### src/rtl/line_fill_engine.sv
// rtl/line_fill_engine.sv - scanline fill: background clear, then sprite overlay into the line buffer
// Optional horizontal sprite mirroring is compiled in with `define SPRITE_FLIP_EN.
module line_fill_engine #(
    parameter int          LINE_W      = 640,
    parameter int          NUM_SPRITES = 16,
    parameter int          SPR_W       = 16,
    parameter int          SPR_H       = 16,
    parameter logic [23:0] BG_COLOR    = 24'h5C94FC,
    parameter logic [23:0] TRANSPARENT = 24'hFF00FF
) (
    input  logic                           clk,
    input  logic                           reset_n,
    input  logic                           start,
    input  logic [9:0]                     line_y,
    output logic                           busy,
    output logic                           done,
    output logic [$clog2(NUM_SPRITES)-1:0] spr_idx,
    input  logic                           spr_en,
    input  logic [9:0]                     spr_x,
    input  logic [9:0]                     spr_y,
    input  logic [5:0]                     spr_tile,
    input  logic                           spr_hflip,
    output logic [13:0]                    rom_addr,
    input  logic [23:0]                    rom_data,
    output logic                           lb_we,
    output logic [9:0]                     lb_addr,
    output logic [23:0]                    lb_data
);

    localparam int IW = $clog2(NUM_SPRITES);
    localparam int CB = $clog2(SPR_W);
    localparam int RB = $clog2(SPR_H);

    typedef enum logic [2:0] {
        S_IDLE, S_CLEAR, S_FETCH, S_CHECK, S_DRAW, S_NEXT, S_FINISH
    } state_t;

    state_t          state, state_nxt;
    logic [9:0]      line_q;
    logic [9:0]      cnt;
    logic [IW-1:0]   spr_idx_q;
    logic [9:0]      x_q;
    logic [RB-1:0]   row_q;
    logic [5:0]      tile_q;

    logic            hit;
    logic [10:0]     y_end;
    logic            last_clear, last_draw, last_spr;
    logic [9:0]      px;
    logic [10:0]     pix_x;
    logic [CB-1:0]   col;
    logic            wr_ok;

    // Bounds are compared in 11 bits so a sprite near row/column 1023 never wraps to 0.
    assign y_end      = {1'b0, spr_y} + 11'(SPR_H);
    assign hit        = spr_en && ({1'b0, line_q} >= {1'b0, spr_y}) && ({1'b0, line_q} < y_end);
    assign last_clear = (cnt == 10'(LINE_W - 1));
    assign last_draw  = (cnt == 10'(SPR_W));
    assign last_spr   = (spr_idx_q == IW'(NUM_SPRITES - 1));

    // In DRAW, cnt issues the ROM read for column cnt while writing pixel cnt-1 from last cycle's read.
    assign px    = cnt - 10'd1;
    assign pix_x = {1'b0, x_q} + {1'b0, px};
    assign wr_ok = (cnt != 10'd0) && (rom_data != TRANSPARENT) && (pix_x < 11'(LINE_W));

`ifdef SPRITE_FLIP_EN
    logic flip_q;
    assign col = flip_q ? ~cnt[CB-1:0] : cnt[CB-1:0];
`else
    logic unused_hflip;
    assign unused_hflip = spr_hflip;
    assign col = cnt[CB-1:0];
`endif

    always_ff @(posedge clk or negedge reset_n) begin
        if (!reset_n) state <= S_IDLE;
        else          state <= state_nxt;
    end

    always_comb begin
        state_nxt = state;
        case (state)
            S_IDLE:   if (start) state_nxt = S_CLEAR;
            S_CLEAR:  if (last_clear) state_nxt = S_FETCH;
            S_FETCH:  state_nxt = S_CHECK;
            S_CHECK:  state_nxt = hit ? S_DRAW : S_NEXT;
            S_DRAW:   if (last_draw) state_nxt = S_NEXT;
            S_NEXT:   state_nxt = last_spr ? S_FINISH : S_FETCH;
            S_FINISH: state_nxt = S_IDLE;
            default:  state_nxt = S_IDLE;
        endcase
    end

    always_comb begin
        busy     = 1'b0;
        done     = 1'b0;
        lb_we    = 1'b0;
        lb_addr  = 10'd0;
        lb_data  = 24'd0;
        rom_addr = 14'd0;
        case (state)
            S_CLEAR: begin
                busy    = 1'b1;
                lb_we   = 1'b1;
                lb_addr = cnt;
                lb_data = BG_COLOR;
            end
            S_FETCH, S_CHECK, S_NEXT: busy = 1'b1;
            S_DRAW: begin
                busy     = 1'b1;
                rom_addr = 14'({tile_q, row_q, col});
                lb_we    = wr_ok;
                lb_addr  = pix_x[9:0];
                lb_data  = rom_data;
            end
            S_FINISH: done = 1'b1;
            default: ;
        endcase
    end

    assign spr_idx = spr_idx_q;

    always_ff @(posedge clk or negedge reset_n) begin
        if (!reset_n) begin
            line_q    <= 10'd0;
            cnt       <= 10'd0;
            spr_idx_q <= '0;
            x_q       <= 10'd0;
            row_q     <= '0;
            tile_q    <= 6'd0;
`ifdef SPRITE_FLIP_EN
            flip_q    <= 1'b0;
`endif
        end else begin
            case (state)
                S_IDLE: begin
                    if (start) begin
                        line_q <= line_y;
                        cnt    <= 10'd0;
                    end
                end
                S_CLEAR: begin
                    if (last_clear) begin
                        cnt       <= 10'd0;
                        spr_idx_q <= '0;
                    end else begin
                        cnt <= cnt + 10'd1;
                    end
                end
                S_CHECK: begin
                    if (hit) begin
                        x_q    <= spr_x;
                        row_q  <= RB'(line_q - spr_y);
                        tile_q <= spr_tile;
                        cnt    <= 10'd0;
`ifdef SPRITE_FLIP_EN
                        flip_q <= spr_hflip;
`endif
                    end
                end
                S_DRAW: cnt <= cnt + 10'd1;
                S_NEXT: if (!last_spr) spr_idx_q <= spr_idx_q + IW'(1);
                default: ;
            endcase
        end
    end

endmodule
### config.mk
export PLATFORM = asap7
export DESIGN_NAME = line_fill_engine
export DESIGN_NICKNAME = d
export VERILOG_FILES = /design/src/rtl/line_fill_engine.sv
export SDC_FILE = /design/constraint.sdc
export NUM_CORES = 1
export LEC_CHECK = 0
export ABC_AREA = 1
export BUFFER_PORTS_ARGS = -buffer_cell BUFx2_ASAP7_75t_R
export CORE_UTILIZATION = 41
export CORNER = TC
export DETAILED_ROUTE_END_ITERATION = 8
export GPL_ROUTABILITY_DRIVEN = 0
export HOLD_SLACK_MARGIN = 15.0
export MAX_ROUTING_LAYER = M5
export PLACE_DENSITY_LB_ADDON = 0.1
export SLEW_MARGIN = 20
export SYNTH_ARGS = -nofsm -noshare
export SYNTH_HDL_FRONTEND = slang
export SYNTH_SLANG_ARGS = --single-unit
### constraint.sdc
# times in ps, capacitances in fF
create_clock -name clk -period 344 [get_ports clk]
set_input_delay 17.2 -clock clk [delete_from_list [all_inputs] [get_ports clk]]
set_output_delay 17.2 -clock clk [all_outputs]
set_load 2 [all_outputs]
## After elaboration in Yosys (flattened, before gate mapping)

Cells that the tools add are included.

| cells by class | value |
|---|---|
| add/sub/neg operators | 6 |
| $lt $le $gt $ge | 3 |
| equal/unequal tests | 15 |
| multiplexer cells | 19 |
| reduce and logical (&&, ||, !) cells | 14 |

Operators by type and width:

| operator | count |
|---|---|
| $pmux W24 S2 | 1 |
| $pmux W10 S4 | 1 |
| $mux W10 | 3 |
| $ne A24 B24 Y1 const B | 1 |
| $pmux W10 S2 | 1 |
| $pmux W3 S6 | 1 |
| $mux W14 | 1 |
| $mux W3 | 4 |
| $add A10 B10 Y11 | 1 |
| $add A10 B5 Y11 const B | 1 |
| $lt A10 B11 Y1 | 1 |
| $lt A11 B10 Y1 const B | 1 |
| $add A10 B1 Y10 const B | 1 |
| $eq A10 B10 Y1 const B | 1 |
| $eq A10 B5 Y1 const B | 1 |
| $ge A10 B10 Y1 | 1 |
| $ne A2 B2 Y1 const B | 5 |
| $reduce_bool A10 Y1 | 1 |
| $sub A10 B1 Y10 const B | 1 |
| $eq A3 B3 Y1 const B | 3 |
| $reduce_and A3 Y1 | 3 |
| $mux W4 | 2 |
| $pmux W4 S2 | 1 |
| $eq A3 B2 Y1 const B | 2 |
| other kinds (12) | 18 |

| word-level totals | value |
|---|---|
| flip-flop bits (word level) | 47 |
| input port bits | 65 |
| output and inout port bits | 55 |
| logic and storage cells | 64 |

## Longest topological paths before layout

Gate-level depths: netlist of the first run.

| logic depth | value |
|---|---|
| word-level depth | 5 |
| depth in mapped cells | 14 |

## Least setup slack after synthesis of the first run

OpenSTA, ideal clock, no wires.

| timing path | value |
|---|---|
| path type | flip-flop to output port |
| start | register cnt[1] |
| end | output port lb_we |
| data arrival time | 381.8 ps |
| data required time | 326.8 ps |
| slack | -55.0 ps |
| stages on the path, launching flop included | 13 |
| cells stage by stage | DFFASRHQNx1 > AND2x2 > NOR2x1 > FAx1 > FAx1 > INVx1 > OAI21x1 > OAI21x1 > AOI21x1 > OAI21x1 > XOR2x1 > NOR2x1 > OAI21x1 |

| between the ends | value |
|---|---|
| cells in the longest elaborated chain, start to end | 5 |
| elaborated cells between the ends (all ways) | 7 |
| classes of those cells | 2 x add/sub; 1 x order compare; 1 x mux; 3 x reduce/logical |

Ends and longest elaborated chain:

| item | RTL line | text |
|---|---|---|
| from (decl) | 40 | `logic [9:0] cnt;` |
| from (signal assigned) | 147 | `cnt <= cnt + 10'd1;` |
| from (signal assigned) | 161 | `S_DRAW: cnt <= cnt + 10'd1;` |
| $sub A10 B1 Y10 | 62 | `assign px = cnt - 10'd1;` |
| $add A10 B10 Y11 | 63 | `assign pix_x = {1'b0, x_q} + {1'b0, px};` |
| $lt A11 B10 Y1 | 64 | `assign wr_ok = (cnt != 10'd0) && (rom_data != TRANSPARENT) && (pix_x < 11'(LINE_W));` |
| $logic_and A1 B1 Y1 (*) | 64 |  |
| $pmux W1 S2 (*) | 101 | `case (state)` |
| to (decl) | 25 | `output logic lb_we,` |

Every way passes the cells marked *; elsewhere a longest branch is shown, timed or not.

## Worst setup path after layout of the first run

| timing path | value |
|---|---|
| start | register cnt[0] |
| end | output port lb_addr[6] |

| between the ends | value |
|---|---|
| cells in the longest elaborated chain, start to end | 3 |

Ends and longest elaborated chain:

| item | RTL line | text |
|---|---|---|
| $sub A10 B1 Y10 | 62 |  |
| $add A10 B10 Y11 | 63 |  |
| $pmux W10 S2 | 101 |  |
| to (decl) | 26 | `output logic [9:0] lb_addr,` |

Every way passes these cells.

==> summary.txt, run 1 <==
M4 WL: 113 um
Synth Cell Area: 61.8 um^2
FF-to-FF Start: cnt[0]$_DFFE_PN0P_
Detailed Routing Iterations Pass 1: 4
I/O Buffers: 118
Yosys warning total: 1
vias in the first global route: 5358
number of synthesized register bits: 47
final hold viol count: 0
CP Launch Point: cnt[0]$_DFFE_PN0P_
die extent in y: 14.3 um
initial detailed-routing violation count: 84
M2 WL: 586 um
Netlist cell types: 40
CP Capture Type: output pin
Die Wd: 14.3 um
Seq/Total Area, Yosys: 28.8%
Post-synth top flop: DFFASRHQNx1
via count: 5474
Initial Utilization: 41.7%
Hold Startpoint: start
M3 WL post-DR: 735 um
final cycle utilization of the critical path: 132%
Slew Viols, Final: 0
simple-gate portion of the synthesized area: 29.6%
FMAX: 2190 MHz
Place WS: -60.5 ps
unrepaired setup endpoints after global routing: true
CP most frequent cell: BUFx3
slowest CP cell: DFFASRHQNx1
post-placement cell area: 79.3 um^2
XOR/XNOR share of the synthesized area: 4.75%
ANT cells: 0
type of origin of the critical path: register
Pwr per Cell Area: 3280 nW/um^2
Fin Hold WS: 17.3 ps
crit-path max cell delay: 81 ps
HP Class: primary input to register
Pwr Total: 0.294 mW
final setup vio count: 11
Relative slew margins: 34.3%
core area: 148 um^2
WL per Instance: 1.61 um
Layout Skew: 3.46 ps
Via density: 5.98
worst-path maximum fanout: 5
Reg2Reg Depth: 12
R2R Setup Slk: -4 ps
worst setup margin: -112 ps
Clock Latency Late Sink: 57 ps
grt total ovfl: 0
CP Data Arrival Time: 438 ps
clock root cell: BUFx4
DR DRC count: 0
reg2reg end: state[0]$_DFFE_PN0P_
wire length of the first global-routing pass: 2400 um
CTS max path bufs: 2
failing checks: setup timing
status: complete, but fails checks
cell count after synthesis: 496
Top Ports: 120
Reg clk slew, reported paths: 26 ps
Layout area overhead: 45.2%
Overall Global Routing Usage: 11.4%
share of layout cells above drive strength 1: 47.5%
pin count of the biggest net entering global routing: 48
Peak VDD IR: 1.47 mV
worst path required time: 327 ps
Site Rows: 45
Num CTS Buffers: 5
die area: 204 um^2
Final Instance Area: 89.7 um^2
H-tree levels: 2
Clock Sinks: 47
main combinational cell family by area after synthesis: simple AND/OR/NAND/NOR gates
critical path capture point: lb_addr[6]
Worst-Margin Slew: 210 ps
CP Class: register to output pin
Final nets: 893
adder-cell share of the synthesized area: 1.63%
DRT antenna net count: 0
DP HPWL: 1140 um
Avg Cell Area, Syn: 0.125 um^2
TritonCTS clock tree: built
LEAKAGE: 95.1 nW
Routed WL: 1480 um
max_cap viols: 0
complex-gate fraction of the synthesized area: 27.7%
Final min period: 456 ps
ys async rst share: 100%
worst-path cell chain: NOR2x1 -> NOR2x2 -> FAx1 -> BUFx3 -> BUFx3 -> NAND2x1 -> AOI21x1 -> AOI21x1 -> NOR2x1 -> AOI21x1 -> BUFx3 -> XOR2x2 -> AO32x1 -> BUFx3
-- cells in the final DEF, fill, tap and decap left out, types with 5 or more instances in the layout --
cell	synthesis	final
BUFx2	15	189
BUFx3	3	101
OAI21x1	59	59
NAND2x1	55	54
NOR2x1	53	51
INVx1	54	48
DFFASRHQNx1	47	47
TIEHIx1	1	47
AO21x1	38	37
AOI21x1	32	32
AND2x2	27	25
AND3x1	15	14
XOR2x2	13	13
OA21x2	11	11
INVx2	4	10
OR3x1	9	9
NOR2x2	6	8
AO32x1	6	6
BUFx6f	4	6
BUFx4	0	5
-- layout make-up --
cell class	count	area [um^2]
fill	819	58.6
multi-input combinational	367	39.8
timing repair buffer	298	23.9
sequential	47	17.8
inverter	59	2.76
tap	90	2.62
tie	47	2.06
clock buffer	6	0.583
clock inverter	1	0.0729
-- through the flow --
step	util (%)	setup TNS, ps	instances
finish	60.5	-708	915
global route	60.5	-997	915
CTS	58.8	-780	894
detailed placement	53.5	-258	797
global placement	53.5	-216	797
floorplan	-	-100	542
-- logic make-up (layout without fill, tap and decap cells) --
family                   after synthesis  count (layout)
AO/OA/AOI/OAI                        155             155
XOR/XNOR                              18              18
adder cells (fa/ha/maj)                6               6
buffers and inverters                 81             364
flip-flops                            47              47
other                                  1              47
AND/OR/NAND/NOR                      188             188
-- critical path, delay by kind of cell, from the launching register on --
kind / cells / cell delay [ps]
buffers and inverters: 4 / 86
AND/OR/NAND/NOR: 4 / 82
flip-flops: 1 / 81
AO/OA/AOI/OAI: 4 / 81
XOR/XNOR: 1 / 26
adder cells (fa/ha/maj): 1 / 23
-- synth_stat cells, drive strengths merged, types with 4 or more instances --
cell type | number | area share (%)
BUF | 22 | 3.1
DFFASRHQN | 47 | 29
NAND3 | 6 | 2.0
OR3 | 9 | 1.3
NAND2 | 58 | 8.5
AND3 | 16 | 2.3
OAI21 | 59 | 11
OAI22 | 4 | 0.94
AO32 | 6 | 1.1
AO21 | 38 | 5.4
XOR2 | 15 | 3.9
NOR2 | 59 | 8.9
OA21 | 11 | 1.8
INV | 59 | 4.3
NOR3 | 4 | 1.3
AOI21 | 32 | 6.0
AND2 | 27 | 3.8
-- per-layer routing --
layer	share of wire (%)	global-route usage [%]
M2	40	20.0
M3	50	18.3
M4	7.7	2.10
M5	2.7	1.97
M6	0	-
M7	0	-
-- state kept, by name, indices dropped and copies added (netlist names) --
| name | count |
|---|---|
| tile_q | 6 |
| line_q | 10 |
| state | 3 |
| cnt | 10 |
| x_q | 10 |
| row_q | 4 |
| spr_idx | 4 |
-- power breakdown --
group / internal (mW) / switching (mW) / total, mW
Combinational: 0.0425 / 0.0409 / 0.0835
Sequential: 0.124 / 0.00520 / 0.129
Clock: 0.0306 / 0.0512 / 0.0818
Total: 0.197 / 0.0973 / 0.294
-- repair_timing --
action                     in CTS  in global routing
resized for setup              18                 19
pin swaps                      10                 24
hold endpoints to repair       75                  1
setup buffers                   5                 22
setup endpoints to repair      20                 52
hold buffers                   85                  1
cloned                          0                  2
-- worst min-delay path by stage --
stage,endpoint,depth (start not counted)
after floorplan,cnt[0]$_DFFE_PN0P_,0
after global placement,tile_q[2]$_DFFE_PN0P_,3
after detailed placement,x_q[0]$_DFFE_PN0P_,3
after CTS,line_q[7]$_DFFE_PN0P_,4
after global routing,line_q[7]$_DFFE_PN0P_,4
final,line_q[1]$_DFFE_PN0P_,4
Power figures use the tool's default switching activity.
==> run 2, diff against run 1 <==
--- a/config.mk
+++ b/config.mk
@@ -14,6 +14,7 @@
 export HOLD_SLACK_MARGIN = 15.0
 export MAX_ROUTING_LAYER = M5
 export PLACE_DENSITY_LB_ADDON = 0.1
+export REMOVE_ABC_BUFFERS = 1
 export SLEW_MARGIN = 20
 export SYNTH_ARGS = -nofsm -noshare
 export SYNTH_HDL_FRONTEND = slang
==> summary.txt, run 2 (synthesis results as in run 1) <==
FMAX: 2230 MHz (was 2190 MHz)
M3 WL post-DR: 731 um (was 735 um)
I/O Buffers: 118 (unchanged)
die extent in y: 14.3 um (unchanged)
Pwr Total: 0.309 mW (was 0.294 mW)
status: complete, but fails checks (unchanged)
Layout area overhead: 44.3% (was 45.2%)
failing checks: setup timing (unchanged)
M2 WL: 598 um (was 586 um)
Relative slew margins: 31.4% (was 34.3%)
Site Rows: 45 (unchanged)
Top Ports: 120 (unchanged)
worst setup margin: -104 ps (was -112 ps)
Clock Latency Late Sink: 60 ps (was 57 ps)
unrepaired setup endpoints after global routing: true (unchanged)
Final Instance Area: 89.1 um^2 (was 89.7 um^2)
Pwr per Cell Area: 3470 nW/um^2 (was 3280 nW/um^2)
Place WS: -54.8 ps (was -60.5 ps)
worst-path maximum fanout: 5 (unchanged)
Slew Viols, Final: 0 (unchanged)
Clock Sinks: 47 (unchanged)
die area: 204 um^2 (unchanged)
Reg clk slew, reported paths: 28 ps (was 26 ps)
Fill cells: 816 (was 819)
M4 WL: 118 um (was 113 um)
max_cap viols: 0 (unchanged)
initial detailed-routing violation count: 72 (was 84)
ANT cells: 0 (unchanged)
wire length of the first global-routing pass: 2440 um (was 2400 um)
share of layout cells above drive strength 1: 47.4% (was 47.5%)
Final nets: 885 (was 893)
Die Wd: 14.3 um (unchanged)
setup_tns: -626 ps (was -708 ps)
CP Capture Type: output pin (unchanged)
final hold viol count: 0 (unchanged)
Peak VDD IR: 1.60 mV (was 1.47 mV)
HP Class: primary input to async pin (was primary input to register)
Num CTS Buffers: 5 (unchanged)
Routed WL: 1470 um (was 1480 um)
grt total ovfl: 0 (unchanged)
post-placement cell area: 78.6 um^2 (was 79.3 um^2)
Layout Skew: 3.74 ps (was 3.46 ps)
pin count of the biggest net entering global routing: 48 (unchanged)
CP Data Arrival Time: 431 ps (was 438 ps)
H-tree levels: 2 (unchanged)
Via density: 6.02 (was 5.98)
core area: 148 um^2 (unchanged)
DR DRC count: 0 (unchanged)
type of origin of the critical path: register (unchanged)
Final min period: 448 ps (was 456 ps)
worst path required time: 327 ps (about the same)
WL per Instance: 1.62 um (was 1.61 um)
vias in the first global route: 5334 (was 5358)
Overall Global Routing Usage: 11.6% (was 11.4%)
Initial Utilization: 41.7% (unchanged)
Detailed Routing Iterations Pass 1: 3 (was 4)
CTS max path bufs: 2 (unchanged)
CP Class: register to output pin (unchanged)
via count: 5466 (was 5474)
TritonCTS clock tree: built (unchanged)
commonest non-fill, non-tap cell in the layout: BUFx2 (unchanged)
highest-count cells in the layout ignoring fill and taps: 200 x BUFx2, 84 x BUFx3, 59 x OAI21x1 (was 189 x BUFx2, 101 x BUFx3, 59 x OAI21x1)
LEAKAGE: 93.2 nW (was 95.1 nW)
DP HPWL: 1120 um (was 1140 um)
Worst-Margin Slew: 219 ps (was 210 ps)
final cycle utilization of the critical path: 130% (was 132%)
final setup vio count: 8 (was 11)
Top Registers: cnt: 10 flops, line_q: 10 flops, x_q: 10 flops (unchanged)
clock root cell: BUFx4 (unchanged)
DRT antenna net count: 0 (unchanged)
## run 2: cell types whose count changed in the layout (fill, tap and decap cells not counted), sizes merged
cell	previous run	this run
BUF	304	297
## run 2: worst paths after layout
kind | to | slack, ps | from | depth (start not counted)
max | lb_we | -104 | cnt[0]$_DFFE_PN0P_ | 13
min | tile_q[3]$_DFFE_PN0P_ | 14 | reset_n | 2
max reg2reg | state[0]$_DFFE_PN0P_ | 5 | cnt[2]$_DFFE_PN0P_ | 13
min reg2reg | x_q[2]$_DFFE_PN0P_ | 56 | x_q[2]$_DFFE_PN0P_ | 1
max in group asynchronous | tile_q[4]$_DFFE_PN0P_ | 245 | reset_n | 3
min in group clk | line_q[8]$_DFFE_PN0P_ | 17 | start | 4
## run 2: report_power, final
part	internal, mW	switching, mW
Sequential	0.124	0.00486
Combinational	0.0402	0.0405
Clock	0.0429	0.0571
Total	0.207	0.102
## run 2: cell type report
cell class	instances	area (um^2)	share of cell area [%]
multi-input cells	367	40.1	45.0
tie cells	47	2.06	2.31
inverters	59	2.74	3.07
flip-flops and latches	47	17.8	20.0
clock buffers	7	0.787	0.883
well taps	90	2.62	2.94
repair buffers	290	22.9	25.7
clock inverters	1	0.0875	0.0981
## run 2: repair_timing
item	in CTS	in global routing
pin swaps	20	15
resized for setup	21	15
endpoints found under the hold margin	75	0
setup buffers	8	13
hold buffers	89	0
cloned	0	1
setup endpoints to repair	63	56
## run 2: layer usage
| layer | part of all wire (%) | vias to the layer above | global-route usage, % |
|---|---|---|---|
| M3 | 50 | 251 | 18.4 |
| M7 | 0 | - | - |
| M6 | 0 | 0 | - |
| M1 | - | 2219 | - |
| M4 | 8.0 | 35 | 2.70 |
| M5 | 1.8 | 0 | 1.63 |
| M2 | 41 | 2961 | 20.6 |
## run 2: metrics by stage
| stage | cells | hold WS, ps | utilization (%) |
|---|---|---|---|
| finish | 908 | 13.6 | 60.1 |
| global route | 908 | 16.9 | 60.1 |
| CTS | 895 | 15.2 | 58.9 |
| detailed placement | 790 | 42.9 | 53.0 |
| global placement | 790 | 42.5 | 53.0 |
| floorplan | 520 | -3.96 | - |
## run 2: critical path, stage by stage (launching register included)
cell	delay, ps
DFFASRHQNx1	76
INVx1	18
OR2x2	30
FAx1	37
FAx1	29
INVx1	21
OAI21x1	17
OAI21x1	21
AOI21x1	18
OAI21x1	22
XOR2x1	31
NOR2x1	15
OAI21x1	13
BUFx3	21
==> run 3, diff against run 2 <==
==> constraint.sdc (replaced) <==
# times in ps, capacitances in fF
create_clock -name clk -period 344 [get_ports clk]
set_input_delay 17.2 -clock clk [delete_from_list [all_inputs] [get_ports clk]]
set_output_delay 17.2 -clock clk [all_outputs]
set_load 0.5 [all_outputs]
==> summary.txt, run 3 (synthesis results as in run 1) <==
via count: 5429 (was 5466)
vias in the first global route: 5342 (was 5334)
Final nets: 885 (unchanged)
CP most frequent cell: OAI21x1 (unchanged)
clock power share: 32.3% (about the same)
slowest CP cell: DFFASRHQNx1 (unchanged)
Clock Sinks: 47 (unchanged)
Die Wd: 14.3 um (unchanged)
net load switching power: 0.107 mW (was 0.102 mW)
worst setup margin: -104 ps (about the same)
WL per Instance: 1.66 um (was 1.62 um)
worst-path maximum fanout: 5 (unchanged)
worst-path cell chain: NOR2x1 -> NOR2x1 -> FAx1 -> FAx1 -> INVx1 -> OAI21x1 -> OAI21x1 -> AOI21x1 -> OAI21x1 -> XOR2x1 -> NOR2x1 -> OAI21x1 -> BUFx3 (was INVx1 -> OR2x2 -> FAx1 -> FAx1 -> INVx1 -> OAI21x1 -> OAI21x1 -> AOI21x1 -> OAI21x1 -> XOR2x1 -> NOR2x1 -> OAI21x1 -> BUFx3)
Worst Path Buf+Inv: 2 (was 3)
Worst-Margin Slew: 216 ps (was 219 ps)
TritonCTS clock tree: built (unchanged)
CP Capture Type: output pin (unchanged)
LEAKAGE: 91.9 nW (was 93.2 nW)
ANT cells: 0 (unchanged)
Final min period: 448 ps (about the same)
Top Ports: 120 (unchanged)
Slew Viols, Final: 0 (unchanged)
worst path required time: 327 ps (about the same)
DRT antenna net count: 0 (unchanged)
Layout area overhead: 43.7% (was 44.3%)
Top Registers: cnt: 10 flops, line_q: 10 flops, x_q: 10 flops (unchanged)
Comb power frac: 26.4% (was 26.1%)
CP Class: register to output pin (unchanged)
M4 WL: 123 um (was 118 um)
die area: 204 um^2 (unchanged)
type of origin of the critical path: register (unchanged)
DP HPWL: 1120 um (about the same)
Sw Share: 34.4% (was 33.1%)
I/O Buffers: 118 (unchanged)
Peak VDD IR: 1.65 mV (was 1.60 mV)
final cycle utilization of the critical path: 130% (about the same)
failing checks: setup timing (unchanged)
final hold viol count: 0 (unchanged)
CP Data Arrival Time: 431 ps (about the same)
grt total ovfl: 0 (unchanged)
Final Instance Area: 88.7 um^2 (was 89.1 um^2)
wire length of the first global-routing pass: 2460 um (was 2440 um)
CTS max path bufs: 2 (unchanged)
Clock Latency Late Sink: 61 ps (was 60 ps)
M2 WL: 605 um (was 598 um)
max_cap viols: 0 (unchanged)
post-placement cell area: 78.7 um^2 (was 78.6 um^2)
final setup vio count: 8 (unchanged)
Relative slew margins: 32.5% (was 31.4%)
clock root cell: BUFx4 (unchanged)
Overall Global Routing Usage: 11.8% (was 11.6%)
internal power: 0.204 mW (was 0.207 mW)
Via density: 5.98 (was 6.02)
share of layout cells above drive strength 1: 47.2% (was 47.4%)
initial detailed-routing violation count: 99 (was 72)
Place WS: -53.7 ps (was -54.8 ps)
DR DRC count: 0 (unchanged)
Pwr per Cell Area: 3510 nW/um^2 (was 3470 nW/um^2)
Num CTS Buffers: 5 (unchanged)
Highest Signal Layer: M5 (unchanged)
Detailed Routing Iterations Pass 1: 3 (unchanged)
highest-count cells in the layout ignoring fill and taps: 202 x BUFx2, 83 x BUFx3, 59 x OAI21x1 (was 200 x BUFx2, 84 x BUFx3, 59 x OAI21x1)
M3 WL post-DR: 745 um (was 731 um)
Site Rows: 45 (unchanged)
HP Class: primary input to register (was primary input to async pin)
delay-heaviest family, CP: compound AO/OA/AOI/OAI gates (unchanged)
die extent in y: 14.3 um (unchanged)
FMAX: 2230 MHz (about the same)
commonest non-fill, non-tap cell in the layout: BUFx2 (unchanged)
fin util: 59.8% (was 60.1%)
unrepaired setup endpoints after global routing: true (unchanged)
pin count of the biggest net entering global routing: 44 (was 48)
Reg clk slew, reported paths: 30 ps (was 28 ps)
crit-path max cell delay: 79 ps (was 76 ps)
Layout Skew: 3.70 ps (was 3.74 ps)
status: complete, but fails checks (unchanged)
Seq pwr share: 41.2% (was 41.5%)
Routed WL: 1510 um (was 1470 um)
H-tree levels: 2 (unchanged)
core area: 148 um^2 (unchanged)
Initial Utilization: 41.7% (unchanged)
run 3: path summary, 6_finish.rpt:
path | startpoint | to | slack, ps | cells past startpoint
max | cnt[0]$_DFFE_PN0P_ | lb_we | -104 | 13
min | spr_x[1] | x_q[1]$_DFFE_PN0P_ | 18 | 6
max reg2reg | line_q[4]$_DFFE_PN0P_ | x_q[5]$_DFFE_PN0P_ | 9 | 12
min reg2reg | x_q[2]$_DFFE_PN0P_ | x_q[2]$_DFFE_PN0P_ | 56 | 1
max in group asynchronous | reset_n | x_q[6]$_DFFE_PN0P_ | 231 | 4
min in group asynchronous | reset_n | x_q[5]$_DFFE_PN0P_ | 20 | 3
run 3: worst min-delay path, stage by stage:
cell     delay, ps
BUFx2           15
BUFx2           17
BUFx2           18
NAND2x2          8
BUFx3           15
OAI21x1          7
run 3: repair_timing:
action                                 4_1_cts  5_1_grt
setup endpoints to repair                   63       51
hold buffers                                91        2
endpoints found under the hold margin       75        2
cloned                                       0        1
gates resized for setup                     17       13
pin swaps                                   19       24
setup buffers                                8       11
run 3: metal layers:
metal	vias to the layer above	global-route usage (%)
M4	35	2.58
M1	2220	-
M6	0	-
M7	-	-
M2	2899	20.4
M5	0	2.35
M3	275	18.7
run 3: stage by stage:
step	hold WS (ps)	power, mW	std cells	setup TNS, ps
6_report	18.4	0.311	908	-631
5_1_grt	15.3	0.322	908	-845
4_1_cts	16.9	0.311	898	-649
3_5_place_dp	42.9	0.199	791	-338
3_3_place_gp	42.5	0.198	791	-278
2_1_floorplan	-3.96	0.174	520	-1528
run 3: power by group through the flow:
stage	Clock, mW	Combinational, mW	Sequential (mW)
floorplan	0	0.0409	0.133
global placement	0	0.0654	0.132
detailed placement	0	0.0662	0.132
CTS	0.103	0.0799	0.128
global route	0.107	0.0868	0.129
finish	0.101	0.0822	0.128
run 3: area by class of cell:
cell class                      count  area (um^2)
Clock inverter                      2        0.190
Tie cell                           47         2.06
Multi-Input combinational cell    367         39.8
Sequential cell                    47         17.8
Clock buffer                        6        0.685
Timing Repair Buffer              290         22.8
Inverter                           59         2.74
Tap cell                           90         2.62
Fill cell                         834         59.5
